`config.mk`:
```
export PLATFORM = ihp-sg13g2
export DESIGN_NAME = hd_valid_tx
export DESIGN_NICKNAME = d
export VERILOG_FILES = /design/src/rtl/hd_pkg.sv /design/src/rtl/hd_piso.sv /design/src/rtl/hd_valid_tx.sv
export SDC_FILE = /design/constraint.sdc
export NUM_CORES = 1
export LEC_CHECK = 0
export BUFFER_PORTS_ARGS = -buffer_cell sg13g2_buf_2
export CORE_AREA = 20 20 83 86
export DETAILED_ROUTE_END_ITERATION = 7
export DIE_AREA = 0 0 103 106
export SLEW_MARGIN = 5
export SYNTH_ARGS = -nofsm -noshare
export SYNTH_HDL_FRONTEND = slang
export SYNTH_SLANG_ARGS = --single-unit
export TNS_END_PERCENT = 10
```
`constraint.sdc`:
```
create_clock -name i_clk -period 1.2 [get_ports i_clk]
set_clock_uncertainty 0.1 [all_clocks]
set_input_delay 0.24 -clock i_clk [delete_from_list [all_inputs] [get_ports i_clk]]
set_output_delay 0.24 -clock i_clk [all_outputs]
set_load 0.02 [all_outputs]
```
`src/rtl/hd_pkg.sv`:
```
// Shared types and constants for the HD serial link (transmit and receive ends).
package hd_pkg;

    typedef enum logic [1:0] {IDLE, SHIFT, GAP} hd_tx_state_t;

    localparam int unsigned HD_HIST_DEPTH = 3;
    localparam int unsigned HD_WIDTH      = 8;

endpackage

```
`src/rtl/hd_piso.sv`:
```
// Parallel-in serial-out register: loads a word and presents its head bit, shifting
// zeros in behind so the head reads 0 once the word is drained.
module hd_piso
    import hd_pkg::*;
#(
    parameter int unsigned WIDTH     = HD_WIDTH,
    parameter bit          MSB_FIRST = 1'b1
) (
    input  logic             i_clk,
    input  logic             i_rst_n,
    input  logic             i_load,
    input  logic [WIDTH-1:0] i_data,
    input  logic             i_shift,
    output logic             o_head
);

    logic [WIDTH-1:0] r_sreg;

    always_ff @(posedge i_clk or negedge i_rst_n) begin
        if (!i_rst_n) begin
            r_sreg <= '0;
        end else if (i_load) begin
            r_sreg <= i_data;
        end else if (i_shift) begin
            r_sreg <= MSB_FIRST ? {r_sreg[WIDTH-2:0], 1'b0} : {1'b0, r_sreg[WIDTH-1:1]};
        end
    end

    assign o_head = MSB_FIRST ? r_sreg[WIDTH-1] : r_sreg[0];

endmodule

```
`src/rtl/hd_valid_tx.sv`:
```
// HD link transmitter: accepts words over valid/ready and sends each as a WIDTH-cycle
// hd_valid burst, separated by GAP low cycles so the receiver always sees a rising edge.
module hd_valid_tx
    import hd_pkg::*;
#(
    parameter int unsigned WIDTH     = HD_WIDTH,
    parameter int unsigned GAP       = 2,
    parameter bit          MSB_FIRST = 1'b1
) (
    input  logic             i_clk,
    input  logic             i_rst_n,
    input  logic [WIDTH-1:0] i_s_data,
    input  logic             i_s_valid,
    output logic             o_s_ready,
    output logic             o_hd_data,
    output logic             o_hd_valid,
    output logic             o_hd_last,
    output logic             o_busy
);

    if (WIDTH < 2 || WIDTH > 64) begin : g_bad_width
        $error("hd_valid_tx: WIDTH must be in 2..64");
    end
    if (GAP < 1 || GAP > 15) begin : g_bad_gap
        $error("hd_valid_tx: GAP must be in 1..15");
    end

    localparam int unsigned     CntW    = $clog2(WIDTH);
    localparam logic [CntW-1:0] BitLoad = CntW'(WIDTH - 1);
    localparam logic [3:0]      GapLoad = (GAP >= 2) ? 4'(GAP - 2) : 4'd0;

    // The GAP parameter hides the enumerator of the same name, hence hd_pkg::GAP below.
    hd_tx_state_t    r_state, w_state_nxt;
    logic [CntW-1:0] r_bit_cnt, w_bit_cnt_nxt;
    logic [3:0]      r_gap_cnt, w_gap_cnt_nxt;
    logic            r_s_ready, r_hd_valid, r_hd_last, r_busy;
    logic            w_load, w_shift, w_head;

    always_comb begin
        w_state_nxt   = r_state;
        w_bit_cnt_nxt = r_bit_cnt;
        w_gap_cnt_nxt = r_gap_cnt;
        w_load        = 1'b0;
        w_shift       = 1'b0;
        case (r_state)
            IDLE: begin
                if (i_s_valid && r_s_ready) begin
                    w_load        = 1'b1;
                    w_bit_cnt_nxt = BitLoad;
                    w_state_nxt   = SHIFT;
                end
            end
            SHIFT: begin
                w_shift = 1'b1;
                if (r_bit_cnt == '0) begin
                    if (GAP == 1) begin
                        w_state_nxt = IDLE;
                    end else begin
                        w_state_nxt   = hd_pkg::GAP;
                        w_gap_cnt_nxt = GapLoad;
                    end
                end else begin
                    w_bit_cnt_nxt = r_bit_cnt - 1'b1;
                end
            end
            hd_pkg::GAP: begin
                if (r_gap_cnt == 4'd0) begin
                    w_state_nxt = IDLE;
                end else begin
                    w_gap_cnt_nxt = r_gap_cnt - 4'd1;
                end
            end
            default: w_state_nxt = IDLE;
        endcase
    end

    // Status outputs are registered from the next state so they line up with r_state.
    always_ff @(posedge i_clk or negedge i_rst_n) begin
        if (!i_rst_n) begin
            r_state    <= IDLE;
            r_bit_cnt  <= '0;
            r_gap_cnt  <= 4'd0;
            r_s_ready  <= 1'b0;
            r_hd_valid <= 1'b0;
            r_hd_last  <= 1'b0;
            r_busy     <= 1'b0;
        end else begin
            r_state    <= w_state_nxt;
            r_bit_cnt  <= w_bit_cnt_nxt;
            r_gap_cnt  <= w_gap_cnt_nxt;
            r_s_ready  <= (w_state_nxt == IDLE);
            r_hd_valid <= (w_state_nxt == SHIFT);
            r_hd_last  <= (w_state_nxt == SHIFT) && (w_bit_cnt_nxt == '0);
            r_busy     <= (w_state_nxt != IDLE);
        end
    end

    hd_piso #(
        .WIDTH     (WIDTH),
        .MSB_FIRST (MSB_FIRST)
    ) u_piso (
        .i_clk   (i_clk),
        .i_rst_n (i_rst_n),
        .i_load  (w_load),
        .i_data  (i_s_data),
        .i_shift (w_shift),
        .o_head  (w_head)
    );

    assign o_s_ready  = r_s_ready;
    assign o_hd_data  = w_head;
    assign o_hd_valid = r_hd_valid;
    assign o_hd_last  = r_hd_last;
    assign o_busy     = r_busy;

endmodule

```
-- After elaboration in Yosys (flattened, before gate mapping)
Cells that the tools add are included.
- register bits after elaboration: 21
- add/sub/neg operators: 2
- equality and inequality tests: 5
- reductions and logical operators: 11
- mux-type cells: 15
- operators by type and width (kind ; number):
    $mux 8 ; 2
    $mux 4 ; 2
    $pmux 4 s2 ; 1
    $logic_not 3->1 ; 2
    $mux 2 ; 3
    $mux 3 ; 2
    $pmux 2 s3 ; 1
    $pmux 3 s2 ; 1
    $reduce_bool 2->1 ; 3
    $eq 2x1->1 const B ; 2
    $logic_not 2->1 ; 2
    $logic_not 4->1 ; 1
    $ne 2x2->1 const B ; 2
    $sub 4x1->4 const B ; 1
    $mux 1 ; 3
    $reduce_and 3->1 ; 1
    $sub 3x1->3 const B ; 1
    $eq 2x2->1 const B ; 1
    $logic_and 1x1->1 ; 2

-- Depth between registers and ports, before layout
Gate-level depths: netlist of run 1.
- depth after elaboration: 5
- mapped depth: 5
- depth with buffers taken out: 4

-- Modules after synthesis
Synthesis of run 1 repeated with hierarchy kept, for this count alone.
- cells, all modules: 80
- area, all modules: 1765.3 µm²
- modules (own cells, without submodules) (module ; area each (µm²) ; times used ; cells an instance ; sequential area each (µm²)):
    hd_valid_tx ; 1034.1 ; 1 ; 53 ; 587.9
    hd_piso ; 731.2 ; 1 ; 27 ; 391.9

-- Worst setup path after synthesis of run 1
Ideal clock, no wire load.
- kind: reg2reg
- start point: reg, netlist name o_hd_valid
- end point: reg r_gap_cnt[0]
- arrival: 0.665 ns
- stages on the path, launching flop included: 5
- period minus slack after synthesis: 0.888 ns
- slack: 0.312 ns
- path through: dfrbpq_1 -> nor2b_2 -> nand2_2 -> nand3_1 -> o21ai_1
- RTL lines (item ; line ; source):
    end signal: assignment ; hd_valid_tx.sv:90 ; r_gap_cnt <= w_gap_cnt_nxt;
    end: declaration ; hd_valid_tx.sv:35 ; logic [3:0] r_gap_cnt, w_gap_cnt_nxt;

==> key figures, run 1 <==
Clock network
  – CTS root buf: buf_2
  – Worst-skew pair later-pin latency: 190 ps
  – CTS buffer count: 5
  – Htree depth: 2
  – CTS Buffer Depth: 2
  – Clock-pin slew on the worst setup and hold paths: 60 ps
  – Clock net sink count: 20
  – Post-CTS Setup Repair Bufs: 0
  – TritonCTS clock tree: done
  – Post_cts resized: 0
  – Post-cts hold buffer count: 0

STA
  – Setup_tns: 0 ps
  – RSZ-0062 raised after global routing: no
  – Worst slew pin tran: 191.4 ps
  – Pins Over Slew Limit: 0
  – Period minus WS final: 1062 ps
  – Fin crit share: 88.49%
  – Fmax: 941.7 MHz
  – Final setup violation count: 0
  – Slack of the critical path: 138.1 ps
  – Hold Vio Cnt, Final: 0
  – Relative slew margins: 92.37%
  – Max-fanout violation count: 0

Final layout
  – Nets: 122
  – FF/Latch Area: 979.8 um^2
  – Antenna fix cells: 0
  – Layout fillers: 233
  – P&R area growth vs syn: 12.20%
  – Share of cells above drive strength 1: 27.52%
  – Multi-input gate area: 542.5 um^2

Min path
  – Hold Path Depth: 3
  – Worst min path class: input port to flip-flop

Synth
  – Mean Syn Cell Area: 18.67 um^2
  – Post-synth top cells: dfrbpq_1 (20), o21ai_1 (15), inv_1 (11)
  – Sequential area share after synthesis: 61.03%
  – Seq cells post-synth: 20
  – Mapped Cells: 86
  – Top-count cell post-synth: dfrbpq_1
  – Post-Syn Area: 1606 um^2
  – Synth Warn #: 1
  – Top cells by area, synth: dfrbpq_1 (61%), o21ai_1 (8.5%), a22oi_1 (4.7%), nand3_1 (4.5%), inv_1 (3.7%)
  – Count of cell types in the netlist: 23
  – Mapped Nets: 97
  – Synth top area share: 61.03%
  – Largest area contributor in the netlist: dfrbpq_1
  – Top FF cell, synth: dfrbpq_1

Setup path
  – Crit path max fanout: 8
  – Setup CP Type: flip-flop to flip-flop
  – Worst Path Arrival: 1010 ps
  – CP required: 1150 ps
  – Reg2Reg Depth: 5
  – CP Launch Type: flip-flop
  – Crit. End Element: flip-flop

Floorplan
  – # IOs: 16
  – Starting density of the core: 42.55%
  – Row count: 16
  – Die height: 106 um
  – Die Area: 10920 um^2
  – Die W: 103 um
  – Core Area: 3774 um^2
  – # Taps: 0

Power
  – Worst VDD drop: 4515 uV
  – Power density cells: 1154 nW/um^2
  – Tot Pwr: 0.002080 W
  – Leakage power: 130.3 nW

Place
  – DPL Wire Length: 2.153 mm
  – Port bufs: 15
  – RePlAce Congestion: 0.4805
  – Pre-CTS setup slack: 147.7 ps

GRT
  – Vias in the first global route: 708
  – First-pass GRT wire length: 4.514 mm
  – GRT overflow: 0
  – Global-route usage over all layers: 3.998%
  – Pin count of the biggest net entering global routing: 9
  – Initial antenna violation count: 0

Job
  – Maxcap violations: 0

Detailed routing
  – Wire per inst: 25.24 um
  – Remaining antenna violation count: 0
  – Starting DRT DRC Count: 35
  – Vias per cell: 6.339
  – Overall routed net length: 2.751 mm
  – Via Count: 691
  – # DRC: 0
  – Drt pass-1 iters: 4

Status
  – Status: finished, final reports clean
[worst paths after layout]
path                                  start               end  slack, ps
hold / removal                  i_s_data[0]  u_piso.r_sreg[0]        120
min in group asynchronous           i_rst_n      r_bit_cnt[0]        180
setup reg to reg                 o_hd_valid  u_piso.r_sreg[7]        140
setup / recovery                 o_hd_valid  u_piso.r_sreg[7]        140
max in group asynchronous           i_rst_n            o_busy        560
hold reg to reg            u_piso.r_sreg[0]  u_piso.r_sreg[0]        210
[metrics by stage]
step                util (%)  instances  cell area (um^2)  hold slack, ps
floorplan                  -         86              1606           167.2
global placement       46.54        104              1756           186.3
finish                 47.74        109              1802           119.4
detailed placement     46.54        104              1756           189.3
global route           47.74        109              1802           115.0
CTS                    47.74        109              1802           116.8
[area by class of cell]
type / count / area share, %
Multi-Input combinational cell: 53 / 30.11
Inverter: 11 / 3.323
Sequential cell: 20 / 54.38
Clock buffer: 5 / 2.518
Timing Repair Buffer: 20 / 9.668
[critical path, stage by stage, from the launching register on]
cell and delay [ps]:
dfrbpq_1 260, nor2_2 70, nand3_1 50, buf_1 170, nand2_2 150, o21ai_1 130
[cells by family (layout without fill, tap and decap cells)]
logic type,after synthesis,count (layout),synth area share (%)
buffers and inverters,13,36,5.199
AOI/OAI and AO/OA,23,23,13.77
muxes,1,1,1.130
DFF,20,20,61.03
and+or+nand+nor,29,29,18.87
[metal layers]
layer   vias up  routed length, um  share of wire (%)  track usage [%]
Metal1      357                  -                  -                -
Metal3        8               1183                 43            5.892
Metal4        0                 18               0.65                0
Metal2      326               1549                 56            10.85
Metal5        -                  0                  0                0
[flip-flops by register name, indices dropped and copies added, names as in the netlist]
name / cells
r_bit_cnt: 3
r_gap_cnt: 4
u_piso.r_sreg: 8
o_hd_valid: 1
o_busy: 1
r_state: 1
o_s_ready: 1
o_hd_last: 1
[power by group]
group	internal (W)	switching, W
registers	0.00122	0.000100
clock network	0.0000829	0.000135
logic	0.000225	0.000313
[cell usage in the layout, fill, tap and decap left out, types with 2 or more instances in the layout]
cell / synthesis / final
nor3_1: 2 / 2
and3_1: 2 / 2
dfrbpq_1: 20 / 20
nor2_1: 2 / 2
nand2_1: 2 / 2
nand2_2: 2 / 2
o21ai_1: 15 / 15
inv_1: 11 / 11
buf_2: 1 / 21
nand2b_2: 2 / 2
buf_1: 0 / 4
nor2_2: 2 / 2
a22oi_1: 7 / 7
nand3_1: 8 / 8
Note: power is estimated with default switching activity, not from simulation.
==> inputs of run 2 (changes only) <==
- CORE_AREA: 20 20 83 86 -> 18 18 81 84
- DIE_AREA: 0 0 103 106 -> 0 0 99 102
- clock period: 1.2 -> 1.38 ns (I/O delays scaled with it)
==> run 2 against run 1 <==
Effect of this change:
- register-to-register slack gained 170 ps
- global-route usage shrank 0.11 points
- first-iteration DRC count grew 31%
- critical endpoint is now u_piso.r_sreg[5]
==> key figures, run 2 (synthesis gave the netlist of run 1 again) <==
Status
  – Status: finished, final reports clean (unchanged)

Setup path
  – Crit path max fanout: 8 (unchanged)
  – CP startpoint: o_hd_valid (unchanged)
  – Reg2reg start: o_hd_valid (unchanged)
  – Setup CP Type: flip-flop to flip-flop (unchanged)
  – CP required: 1360 ps (was 1150 ps)
  – Slowest cell on crit path: nand3_1 (was dfrbpq_1)
  – Crit. End Element: flip-flop (unchanged)
  – Worst Path Arrival: 1050 ps (was 1010 ps)
  – CP Launch Type: flip-flop (unchanged)
  – FF-to-FF setup slack: 310 ps (was 140 ps)
  – CP peak stage delay: 300 ps (was 260 ps)
  – Crit path cell chain: nor2_2 -> nand3_1 -> nand2_2 -> o21ai_1 (was nor2_2 -> nand3_1 -> buf_1 -> nand2_2 -> o21ai_1)

Detailed routing
  – Wire per inst: 23.78 um (was 25.24 um)
  – Drt pass-1 iters: 4 (unchanged)
  – Vias per cell: 6.120 (was 6.339)
  – Starting DRT DRC Count: 46 (was 35)
  – # DRC: 0 (unchanged)
  – Overall routed net length: 2.568 mm (was 2.751 mm)
  – Remaining antenna violation count: 0 (unchanged)
  – Via Count: 661 (was 691)

Power
  – Reg power frac: 63.6% (was 63.7%)
  – Int Power: 0.001330 W (was 0.001532 W)
  – Leakage power: 146.7 nW (was 130.3 nW)
  – Worst VDD drop: 4237 uV (was 4515 uV)
  – Clock Power Share: 10.6% (was 10.5%)
  – Comb power frac: 25.7% (was 25.8%)
  – Power density cells: 1006 nW/um^2 (was 1154 nW/um^2)
  – Switching part of the total: 26.25% (was 26.32%)
  – NetSw: 0.0004736 W (was 0.0005476 W)
  – Tot Pwr: 0.001804 W (was 0.002080 W)

Final layout
  – Multi-input gate area: 542.5 um^2 (unchanged)
  – Share of cells above drive strength 1: 26.85% (was 27.52%)
  – P&R area growth vs syn: 11.64% (was 12.20%)
  – FF/Latch Area: 979.8 um^2 (unchanged)
  – Max reg flops: 8 (unchanged)
  – Antenna fix cells: 0 (unchanged)
  – Layout fillers: 239 (was 233)
  – Nets: 121 (was 122)
  – Top reg by flops: u_piso.r_sreg (unchanged)
  – Top Registers: u_piso.r_sreg: 8 flops, r_gap_cnt: 4 flops, r_bit_cnt: 3 flops (unchanged)
  – Commonest cells after routing, fill and taps aside: buf_2 (20), dfrbpq_1 (20), o21ai_1 (15) (was buf_2 (21), dfrbpq_1 (20), o21ai_1 (15))

Clock network
  – Post_cts resized: 0 (unchanged)
  – TritonCTS clock tree: done (unchanged)
  – Clock net sink count: 20 (unchanged)
  – Worst-skew pair later-pin latency: 200 ps (was 190 ps)
  – Post-cts hold buffer count: 0 (unchanged)
  – Clock-pin slew on the worst setup and hold paths: 60 ps (about the same)
  – Post-CTS Setup Repair Bufs: 0 (unchanged)
  – CTS root buf: buf_2 (unchanged)
  – Htree depth: 2 (unchanged)
  – CTS Buffer Depth: 2 (unchanged)
  – CTS buffer count: 5 (unchanged)

STA
  – Slack of the critical path: 305.2 ps (was 138.1 ps)
  – Period minus WS final: 1075 ps (was 1062 ps)
  – Fmax: 930.4 MHz (was 941.7 MHz)
  – Setup_tns: 0 ps (unchanged)
  – Final setup violation count: 0 (unchanged)
  – Worst slew pin tran: 337.5 ps (was 191.4 ps)
  – Hold_ws: 153.6 ps (was 119.4 ps)
  – Fin crit share: 77.88% (was 88.49%)
  – Relative slew margins: 86.54% (was 92.37%)
  – Pins Over Slew Limit: 0 (unchanged)
  – Hold Vio Cnt, Final: 0 (unchanged)
  – RSZ-0062 raised after global routing: no (unchanged)
  – Max-fanout violation count: 0 (unchanged)

Place
  – RePlAce Congestion: 0.4516 (was 0.4805)
  – Port bufs: 15 (unchanged)
  – DPL Wire Length: 1.968 mm (was 2.153 mm)
  – Pre-CTS setup slack: 305.1 ps (was 147.7 ps)

Min path
  – Worst min path class: input port to flip-flop (unchanged)
  – Min-Delay Startpoint: i_s_data[0] (unchanged)

Floorplan
  – # IOs: 16 (unchanged)
  – Die W: 99 um (was 103 um)
  – Die height: 102 um (was 106 um)
  – Core Area: 4010 um^2 (was 3774 um^2)
  – Die Area: 10100 um^2 (was 10920 um^2)
  – # Taps: 0 (unchanged)
  – Row count: 17 (was 16)
  – Starting density of the core: 40.05% (was 42.55%)

Job
  – Maxcap violations: 0 (unchanged)

GRT
  – Pin count of the biggest net entering global routing: 9 (unchanged)
  – First-pass GRT wire length: 4.017 mm (was 4.514 mm)
  – Vias in the first global route: 661 (was 708)
  – Global-route usage over all layers: 3.890% (was 3.998%)
  – GRT overflow: 0 (unchanged)
  – Initial antenna violation count: 0 (unchanged)
## run 2: cell count changes in the layout (fill, tap and decap cells not counted)
cell / before / now
buf_2: 21 / 20
## run 2: area by class of cell
class                   count  area share (%)
flip-flops and latches     20           54.66
multi-input cells          53           30.26
repair buffers             19           9.210
inverters                  11           3.340
clock buffers               5           2.530
## run 2: worst max-delay path, delay by kind of cell, from the launching register on
kind	cells	cell delay [ps]
AO/OA/AOI/OAI	1	80
flip-flops	1	240
AND/OR/NAND/NOR	3	530
## run 2: stage by stage
step / instance area [um^2] / instances / utilization [%]
after floorplan: 1606 / 86 / -
after global placement: 1747 / 103 / 43.57
after detailed placement: 1747 / 103 / 43.57
after CTS: 1793 / 108 / 44.71
after global routing: 1793 / 108 / 44.71
final: 1793 / 108 / 44.71
## run 2: final timing paths
kind	end	cells past startpoint
setup / recovery	u_piso.r_sreg[5]	4
hold / removal	u_piso.r_sreg[0]	3
setup reg to reg	u_piso.r_sreg[5]	4
hold reg to reg	u_piso.r_sreg[0]	2
max in group asynchronous	u_piso.r_sreg[5]	2
min in group asynchronous	o_hd_valid	1
## run 2: routing by layer
metal / wire (um) / up-vias / share of wire [%] / global-route usage (%)
Metal5: 0 / - / 0 / 0
Metal4: 20 / 0 / 0.78 / 0
Metal3: 1137 / 4 / 44 / 6.057
Metal1: - / 361 / - / -
Metal2: 1410 / 296 / 55 / 9.873
## run 2: power by group through the flow
stage | clock (W) | combinational, W | sequential [W]
floorplan | 0 | 0.000298 | 0.00118
global placement | 0 | 0.000457 | 0.00116
detailed placement | 0 | 0.000467 | 0.00116
CTS | 0.000199 | 0.000470 | 0.00115
global route | 0.000228 | 0.000521 | 0.00117
finish | 0.000192 | 0.000464 | 0.00115
==> inputs of run 3 (changes only) <==
- PLACE_DENSITY: unset -> 0.65
- clock period: 1.38 -> 0.9 ns (I/O delays scaled with it)
==> run 3 against run 2 <==
Effect of this change:
- fmax increased by 22%
- register-to-register slack got worse by 280 ps
- sequential power increased by 53%
- via count increased by 2.7%
- clock power increased by 54%
- final cell count increased by 3.7%
- die area unchanged
- wire length increased by 8.3%
- non-clock buffer count increased by 4
- largest power group unchanged
- hold slack got worse by 76 ps
- utilization increased by 1.5 points
- clock-buffer cell count unchanged
==> key figures, run 3 (synthesis gave the netlist of run 1 again) <==
Status
  – Status: finished, final reports clean (unchanged)

GRT
  – Pin count of the biggest net entering global routing: 9 (unchanged)
  – Global routing Metal4 resource utilization: 0% (unchanged)
  – Metal2 Track Usage GR: 11.14% (was 9.873%)
  – Busiest grt layer: Metal2 (unchanged)
  – Vias in the first global route: 721 (was 661)
  – First-pass GRT wire length: 4.514 mm (was 4.017 mm)
  – Global-route Metal3 utilization: 6.132% (was 6.057%)
  – GRT overflow: 0 (unchanged)
  – Initial antenna violation count: 0 (unchanged)
  – Global-route usage over all layers: 4.193% (was 3.890%)

Floorplan
  – Die height: 102 um (unchanged)
  – Die W: 99 um (unchanged)
  – # Taps: 0 (unchanged)
  – Starting density of the core: 40.05% (unchanged)
  – # IOs: 16 (unchanged)
  – Core Area: 4010 um^2 (unchanged)
  – Die Area: 10100 um^2 (unchanged)
  – Row count: 17 (unchanged)

Place
  – DPL Wire Length: 2.055 mm (was 1.968 mm)
  – RePlAce Congestion: 0.4519 (was 0.4516)
  – Port bufs: 15 (unchanged)
  – Area post-placement: 1798 um^2 (was 1747 um^2)

STA
  – Final setup violation count: 0 (unchanged)
  – Period minus WS final: 879.7 ps (was 1075 ps)
  – Hold_ws: 77.89 ps (was 153.6 ps)
  – Max-fanout violation count: 0 (unchanged)
  – Fin crit share: 97.74% (was 77.88%)
  – Hold Vio Cnt, Final: 0 (unchanged)
  – Worst slew pin tran: 127.9 ps (was 337.5 ps)
  – Pins Over Slew Limit: 0 (unchanged)
  – RSZ-0062 raised after global routing: yes (was no)
  – Fmax: 1137 MHz (was 930.4 MHz)
  – Relative slew margins: 94.90% (was 86.54%)

Min path
  – Worst hold endpoint: u_piso.r_sreg[0] (unchanged)
  – Hold Path Depth: 3 (unchanged)
  – Min-Delay Startpoint: i_s_data[0] (unchanged)
  – Worst min path class: input port to flip-flop (unchanged)

Clock network
  – CTS buffer count: 5 (unchanged)
  – Clock-pin slew on the worst setup and hold paths: 60 ps (about the same)
  – Post-CTS Setup Repair Bufs: 0 (unchanged)
  – Worst-skew pair later-pin latency: 190 ps (was 200 ps)
  – Htree depth: 2 (unchanged)
  – CTS root buf: buf_2 (unchanged)
  – CTS Buffer Depth: 2 (unchanged)
  – Post-cts hold buffer count: 0 (unchanged)
  – TritonCTS clock tree: done (unchanged)
  – Clock net sink count: 20 (unchanged)

Final layout
  – Top Registers: u_piso.r_sreg: 8 flops, r_gap_cnt: 4 flops, r_bit_cnt: 3 flops (unchanged)
  – Commonest cells after routing, fill and taps aside: buf_2 (23), dfrbpq_1 (18), o21ai_1 (15) (was buf_2 (20), dfrbpq_1 (20), o21ai_1 (15))
  – Share of cells above drive strength 1: 33.04% (was 26.85%)
  – FF/Latch Area: 983.4 um^2 (was 979.8 um^2)
  – Max reg flops: 8 (unchanged)
  – Nets: 125 (was 121)
  – Top reg by flops: u_piso.r_sreg (unchanged)
  – Multi-input gate area: 549.8 um^2 (was 542.5 um^2)
  – P&R area growth vs syn: 15.48% (was 11.64%)
  – Finished Cell Area: 1854 um^2 (was 1793 um^2)
  – Commonest non-fill, non-tap cell in the layout: buf_2
  – Layout fillers: 241 (was 239)
  – Antenna fix cells: 0 (unchanged)
  – Final core occ: 46.24% (was 44.71%)

Detailed routing
  – Via Count: 679 (was 661)
  – Metal2 wire length: 1.596 mm (was 1.410 mm)
  – Remaining antenna violation count: 0 (unchanged)
  – Vias per cell: 6.063 (was 6.120)
  – Metal4 Wirelength: 41 um (was 20 um)
  – Wire per inst: 24.83 um (was 23.78 um)
  – Metal3 WL: 1.143 mm (was 1.137 mm)
  – Overall routed net length: 2.781 mm (was 2.568 mm)
  – Starting DRT DRC Count: 60 (was 46)
  – Drt pass-1 iters: 4 (unchanged)
  – # DRC: 0 (unchanged)

Setup path
  – Slowest cell on crit path: dfrbpq_2 (was nand3_1)
  – CP Buf/Inv Count: 1 (was 0)
  – Reg2Reg Depth: 5 (was 4)
  – RR Endpoint: u_piso.r_sreg[6] (was u_piso.r_sreg[5])
  – Worst Path Arrival: 850 ps (was 1050 ps)
  – Crit path cell chain: nor2_2 -> nand3_1 -> buf_8 -> nand2_2 -> o21ai_1 (was nor2_2 -> nand3_1 -> nand2_2 -> o21ai_1)
  – Setup CP Type: flip-flop to flip-flop (unchanged)
  – CP top delay family: simple AND/OR/NAND/NOR gates (unchanged)
  – FF-to-FF setup slack: 20 ps (was 310 ps)
  – Crit path max fanout: 8 (unchanged)
  – CP Launch Type: flip-flop (unchanged)
  – Reg2reg start: o_hd_valid (unchanged)
  – CP required: 870 ps (was 1360 ps)
  – CP peak stage delay: 210 ps (was 300 ps)
  – Crit. End Element: flip-flop (unchanged)

Job
  – Maxcap violations: 0 (unchanged)

Power
  – Worst VDD drop: 11720 uV (was 4237 uV)
  – Leakage power: 143.5 nW (was 146.7 nW)
  – Power density cells: 1546 nW/um^2 (was 1006 nW/um^2)
  – Tot Pwr: 0.002866 W (was 0.001804 W)
## run 3: changes by cell type in the layout (fill, tap and decap cells not counted), sizes merged
cell	before	now
buf	24	28
## run 3: what timing repair did
action | 4_1_cts | 5_1_grt
setup endpoints to repair | 5 | 13
pin swaps | 1 | 3
resized for setup | 3 | 1
## run 3: per-layer routing
metal   vias to the layer above  share of wire (%)
Metal1                      363                  -
Metal4                        0                1.5
Metal2                      304                 57
Metal3                       12                 41
Metal5                        -                  0
## run 3: worst max path at each step
stage / start / end / slack, ps / depth (start not counted)
after CTS: o_hd_valid / r_bit_cnt[1] / 6 / 4
final: o_hd_valid / u_piso.r_sreg[6] / 20 / 5
after detailed placement: o_hd_valid / r_bit_cnt[1] / -4 / 4
after global placement: o_hd_valid / u_piso.r_sreg[3] / 40 / 5
after global routing: o_hd_valid / u_piso.r_sreg[6] / -50 / 5
after floorplan: o_hd_valid / r_gap_cnt[0] / 10 / 4
## run 3: final cells by class
cell class	count	area share, %
clock buffers	5	2.446
inverters	11	3.229
multi-input cells	53	29.65
flip-flops and latches	20	53.03
repair buffers	23	11.64
## run 3: power by group
part	switching [W]	internal, W
Combinational	0.000464	0.000350
Clock	0.000185	0.000111
Sequential	0.000118	0.00164
Total	0.000767	0.00210
## run 3: worst min-delay path, cell delays in order
cell	delay, ps
buf_2	60
inv_1	30
o21ai_1	60
## run 3: metrics by stage
step	TNS, ps	std cells	setup slack (ps)
floorplan	0	86	11.74
global placement	0	107	36.94
detailed placement	-3.753	107	-3.753
CTS	0	112	6.403
global route	-202.3	112	-46.89
finish	0	112	20.33
